$ cat src/rtl/wb_reg_file_pkg.sv
// Shared types and constants for the integer register file and its neighbours
// (pipeline registers, forwarding unit).
package wb_reg_file_pkg;

    localparam int unsigned XLEN   = 32;
    localparam int unsigned REG_AW = 5;
    localparam int unsigned NREG   = 1 << REG_AW;

    localparam logic [REG_AW-1:0] ZERO_REG = 5'd0;

    typedef logic [REG_AW-1:0] reg_addr_t;
    typedef logic [XLEN-1:0]   xlen_t;

    // A writeback only commits when it targets a real register.
    function automatic logic wb_commits(input logic en, input reg_addr_t addr);
        return en && (addr != ZERO_REG);
    endfunction

endpackage

$ cat src/rtl/wb_rf_read_port.sv
// One register-file read port: x0 forced to zero, optional same-cycle WB write-through
// (REGFILE_WB_BYPASS_EN). Fully combinational; bypass is suppressed while rst_i is high.
module wb_rf_read_port
    import wb_reg_file_pkg::*;
#(
    parameter int unsigned XLEN = wb_reg_file_pkg::XLEN,
    parameter int unsigned AW   = wb_reg_file_pkg::REG_AW
) (
    input  logic            rst_i,
    input  logic [AW-1:0]   addr_i,
    input  logic [XLEN-1:0] stored_i,
    input  logic            wb_en_i,
    input  logic [AW-1:0]   wb_addr_i,
    input  logic [XLEN-1:0] wb_data_i,
    output logic [XLEN-1:0] data_o
);

    logic addr_is_zero;
    assign addr_is_zero = (addr_i == '0);

`ifdef REGFILE_WB_BYPASS_EN
    logic bypass_hit;
    assign bypass_hit = !rst_i && wb_en_i && (wb_addr_i != '0) && (wb_addr_i == addr_i);

    always_comb begin
        data_o = stored_i;
        if (addr_is_zero) begin
            data_o = '0;
        end else if (bypass_hit) begin
            data_o = wb_data_i;
        end
    end
`else
    // Without write-through the WB write port is not consulted here.
    logic unused_wb;
    assign unused_wb = ^{rst_i, wb_en_i, wb_addr_i, wb_data_i};

    always_comb begin
        data_o = stored_i;
        if (addr_is_zero) begin
            data_o = '0;
        end
    end
`endif

endmodule

$ cat src/rtl/wb_reg_file.sv
// Architectural integer register file: one WB write port, two ID read ports, one debug port.
// Optional WB-to-ID write-through bypass enabled by defining REGFILE_WB_BYPASS_EN.
module wb_reg_file
    import wb_reg_file_pkg::*;
#(
    parameter int unsigned XLEN = wb_reg_file_pkg::XLEN,
    parameter int unsigned NREG = wb_reg_file_pkg::NREG,
    parameter int unsigned AW   = wb_reg_file_pkg::REG_AW
) (
    input  logic            clk,
    input  logic            rst,
    input  logic            wb_en_wb,
    input  logic [AW-1:0]   rd_addr_wb,
    input  logic [XLEN-1:0] rd_data_wb,
    input  logic [AW-1:0]   rs1_addr_id,
    input  logic [AW-1:0]   rs2_addr_id,
    output logic [XLEN-1:0] rs1_data_id,
    output logic [XLEN-1:0] rs2_data_id,
    input  logic [AW-1:0]   dbg_addr,
    output logic [XLEN-1:0] dbg_data,
    output logic [31:0]     wr_count
);

    logic [XLEN-1:0] regs_q [NREG];
    logic [31:0]     wr_count_q;
    logic [31:0]     wr_count_d;
    logic            wr_commit;

    assign wr_commit = wb_en_wb && (rd_addr_wb != '0);

    always_comb begin
        wr_count_d = wr_count_q;
        if (wr_commit) begin
            wr_count_d = wr_count_q + 32'd1;
        end
    end

    // Reset wins over a same-cycle write; entry 0 is never loaded.
    always_ff @(posedge clk) begin
        if (rst) begin
            for (int i = 0; i < int'(NREG); i++) begin
                regs_q[i] <= '0;
            end
            wr_count_q <= '0;
        end else begin
            if (wr_commit) begin
                regs_q[rd_addr_wb] <= rd_data_wb;
            end
            wr_count_q <= wr_count_d;
        end
    end

    logic [XLEN-1:0] rs1_stored;
    logic [XLEN-1:0] rs2_stored;
    assign rs1_stored = regs_q[rs1_addr_id];
    assign rs2_stored = regs_q[rs2_addr_id];

    wb_rf_read_port #(.XLEN(XLEN), .AW(AW)) u_rs1_port (
        .rst_i     (rst),
        .addr_i    (rs1_addr_id),
        .stored_i  (rs1_stored),
        .wb_en_i   (wb_en_wb),
        .wb_addr_i (rd_addr_wb),
        .wb_data_i (rd_data_wb),
        .data_o    (rs1_data_id)
    );

    wb_rf_read_port #(.XLEN(XLEN), .AW(AW)) u_rs2_port (
        .rst_i     (rst),
        .addr_i    (rs2_addr_id),
        .stored_i  (rs2_stored),
        .wb_en_i   (wb_en_wb),
        .wb_addr_i (rd_addr_wb),
        .wb_data_i (rd_data_wb),
        .data_o    (rs2_data_id)
    );

    // Debug view always shows committed state, never the in-flight write.
    assign dbg_data = (dbg_addr == '0) ? '0 : regs_q[dbg_addr];
    assign wr_count = wr_count_q;

endmodule

$ cat config.mk
export PLATFORM = ihp-sg13g2
export DESIGN_NAME = wb_reg_file
export DESIGN_NICKNAME = d
export VERILOG_FILES = /design/src/rtl/wb_reg_file_pkg.sv /design/src/rtl/wb_rf_read_port.sv /design/src/rtl/wb_reg_file.sv
export SDC_FILE = /design/constraint.sdc
export NUM_CORES = 2
export LEC_CHECK = 0
export BUFFER_PORTS_ARGS = -buffer_cell sg13g2_buf_4
export CORE_UTILIZATION = 40
export DETAILED_ROUTE_END_ITERATION = 10
export MAX_ROUTING_LAYER = Metal4
export PLACE_DENSITY = 0.54
export SLEW_MARGIN = 30
export SYNTH_ARGS = -nofsm -noshare
export SYNTH_HDL_FRONTEND = slang
export SYNTH_SLANG_ARGS = --single-unit
$ cat constraint.sdc
create_clock -name clk -period 2.7 [get_ports clk]
set_input_delay 0.27 -clock clk [delete_from_list [all_inputs] [get_ports clk]]
set_output_delay 0.27 -clock clk [all_outputs]
set_load 0.01 [all_outputs]
==> metrics.csv <==
stage,metric,value,unit
drt,vias,60000,
finish,nets,8789,
cts,numCtsBuffers,177,
placement,place_ws,0.167,ns
synth,synthSimpleGateAreaFrac,0.157,
run_status,violations,max-fanout violations,
timing,layout_min_cycle_time,2.51,ns
drt,drc,0,
die,rows,153,
setup_path,cp-end-kind,output port,
synth,netlist_instances,7922,
global_routing,grt_pass1_vias,59400,
timing,hold_violations,0,
synth,synth_top_area_share,0.371,
synth,syn_area,0.135,mm2
cts,htreeDepth,5,
pwr,p_total,39.1,mW
cts,cts_tree,built,
timing,setup_viol,0,
finish,regArea,0.0502,mm2
synth,synthMuxAreaShare,0.215,
setup_path,path_class,in2out,
synth,ys_seq_elements,1024,
finish,drive_gt1_frac,0.0802,
drt,drt_iter0_markers,4408,
die,die_h,616,um
drt,wl_per_cell,43.4,um
run_status,outcome,"complete, but fails checks",
pwr,leakage,12700,nW
timing,rsz0062_at_grt,no,
setup_path,reg2reg_slack,1.12,ns
die,start_util,0.403,
pwr,ir_drop,0.00984,V
synth,yosys_warnings,1,
synth,synth-compound-area-share,0.114,
pwr,power_density,270,mW/mm2
drt,wl,379000,um
finish,area_growth,7.21,%
die,dieWidth,616,um
synth,synth_xor_area_frac,0.00172,
timing,fin_crit_sh,0.929,
synth,synth_flop_cell,dfrbpq_1,
cts,cts_buffer_depth,4,
timing,setup_slack,0.191,ns
synth,ys_top_cells_by_area,"dfrbpq_1 37%, mux4_1 17%, o21ai_1 7.7%",
timing,max_slew_margin,0.629,
global_routing,track_usage,0.171,
finish,fill_cells,20000,
timing,clock_skew,0.00190,ns
cts,clock-sinks,1024,
synth,ys_types,38,
cts,cts.reportedPaths.clkPinSlew,0.02,ns
cts,cts_resized,0,
placement,port_buffers,182,
timing,fin_setup_tns,0,ns
timing,slew_violations,0,
die,die-area,0.380,mm2
setup_path,critical_path_arrival,2.24,ns
global_routing,grt.overflow.total,0,
drt,final_antenna_net_count,0,
synth,ys_seq_area_frac,0.371,
placement,dp.cells,8524,
drt,vias_per_cell,6.87,
placement,place_hpwl,296000,um
drt,dr_wl_metal3,177000,um
finish,fin_cells,8734,
drt,first_pass_iters,5,
setup_path,critPathLaunchType,primary input,
drt,metal4_wirelength,18800,um
cts,clk_latency,0.44,ns
finish,multi_input_area,0.0658,mm2
timing,fmax,0.398,GHz
timing,worst_pin_slew,0.929,ns
die,coreArea,0.336,mm2
drt,metal2_length,183000,um
setup_path,crit_path_max_fanout,7,
timing,drv_fanout,1,
synth,synth_comb_area_leader,multiplexers,
global_routing,antenna_found_initial,7,
timing,holdWs,0.200,ns
die,num_io_pins,183,
synth,yosys.area.top_type,dfrbpq_1,
min_path,hp-class,in2reg,
global_routing,grt_pass1_wl,528000,um
run,max_cap_violations,0,
die,tap-cell-count,0,
synth,syn_avg_cell_area,17.1,um2
global_routing,grt_max_degree,17,
setup_path,required,2.43,ns
placement,place_congestion,0.635,
cts,clockRootBuffer,buf_16,
## routing by layer
| metal | up-vias | GRT usage | share of wire |
|---|---|---|---|
| Metal1 | 28800 | - | - |
| Metal4 | 0 | 0.00564 | 0.050 |
| Metal3 | 2112 | 0.211 | 0.47 |
| Metal5 | - | - | 0 |
| Metal2 | 29100 | 0.288 | 0.48 |
## layout make-up
class / count / share of cell area
antenna: 2 / 0.0000751
clock buffer: 177 / 0.0554
inverter: 21 / 0.000813
multi-input combinational: 5041 / 0.454
sequential: 1024 / 0.346
tie: 1024 / 0.0513
timing repair buffer: 1445 / 0.0923
## path summary, 6_finish.rpt
kind	startpoint	endpoint	cells after the start
worst max-delay path	rs1_addr_id[0]	rs1_data_id[21]	8
worst min-delay path	rd_data_wb[29]	regs_q[24][29]	4
worst max register to register	wr_count[8]	wr_count[27]	7
worst min register to register	regs_q[18][21]	regs_q[18][21]	2
## cell families after synthesis
| group | after synthesis |
|---|---|
| AND/OR/NAND/NOR | 2537 |
| buffers and inverters | 1856 |
| AO/OA/AOI/OAI | 1562 |
| flip-flops | 1024 |
| multiplexers | 926 |
| XOR/XNOR | 16 |
| other | 1 |
## registers in the layout, indices dropped and copies added, names as in the netlist
signal,cells
regs_q,992
wr_count,32
## worst max-delay path, cell delays in order
cell      delay [ns]
buf_4           0.12
nor2b_1         0.51
buf_2           0.36
a221oi_1        0.18
nor2_1          0.08
a221oi_1        0.09
a221oi_1        0.38
buf_4           0.24
## cell usage after synthesis, drive strengths merged, types with 3 or more instances
cell and instances:
nor2b 71, xnor2 16, a22oi 120, nor4 15
and2 15, dfrbpq 1024, a21o 5, nand2b 1068
or3 15, mux2 314, nand4 21, nand3 56
nand2 1118, or2 4, nor3 34, inv 21
and3 3, nor2 105, and4 6, a221oi 162
mux4 612, buf 1835, o21ai 1150, a21oi 125
nand3b 5
## cells in the final DEF, fill, tap and decap left out, drive strengths merged, types with 125 or more instances in the layout
cell,netlist,routed
o21ai,1150,1150
a21oi,125,125
a221oi,162,162
nand2b,1068,1068
mux4,612,612
nand2,1118,1118
mux2,314,314
dfrbpq,1024,1024
buf,1835,1591
tiehi,1,1024
## power breakdown
group,switching [mW],total (mW),internal [mW]
clock,5.21,14.8,9.55
sequential,0.0804,20.8,20.7
combinational,1.75,3.53,1.78
## what timing repair did
item | CTS | global route
hold buffers | 31 | 0
setup buffers | 0 | 0
hold endpoints to repair | 110 | 0
## through the flow
| step | util | area, um2 |
|---|---|---|
| global placement | 0.406 | 136000 |
| CTS | 0.432 | 145000 |
| detailed placement | 0.406 | 136000 |
| floorplan | - | 143000 |
| finish | 0.432 | 145000 |
| global route | 0.432 | 145000 |
(Power assumes the default switching activity.)
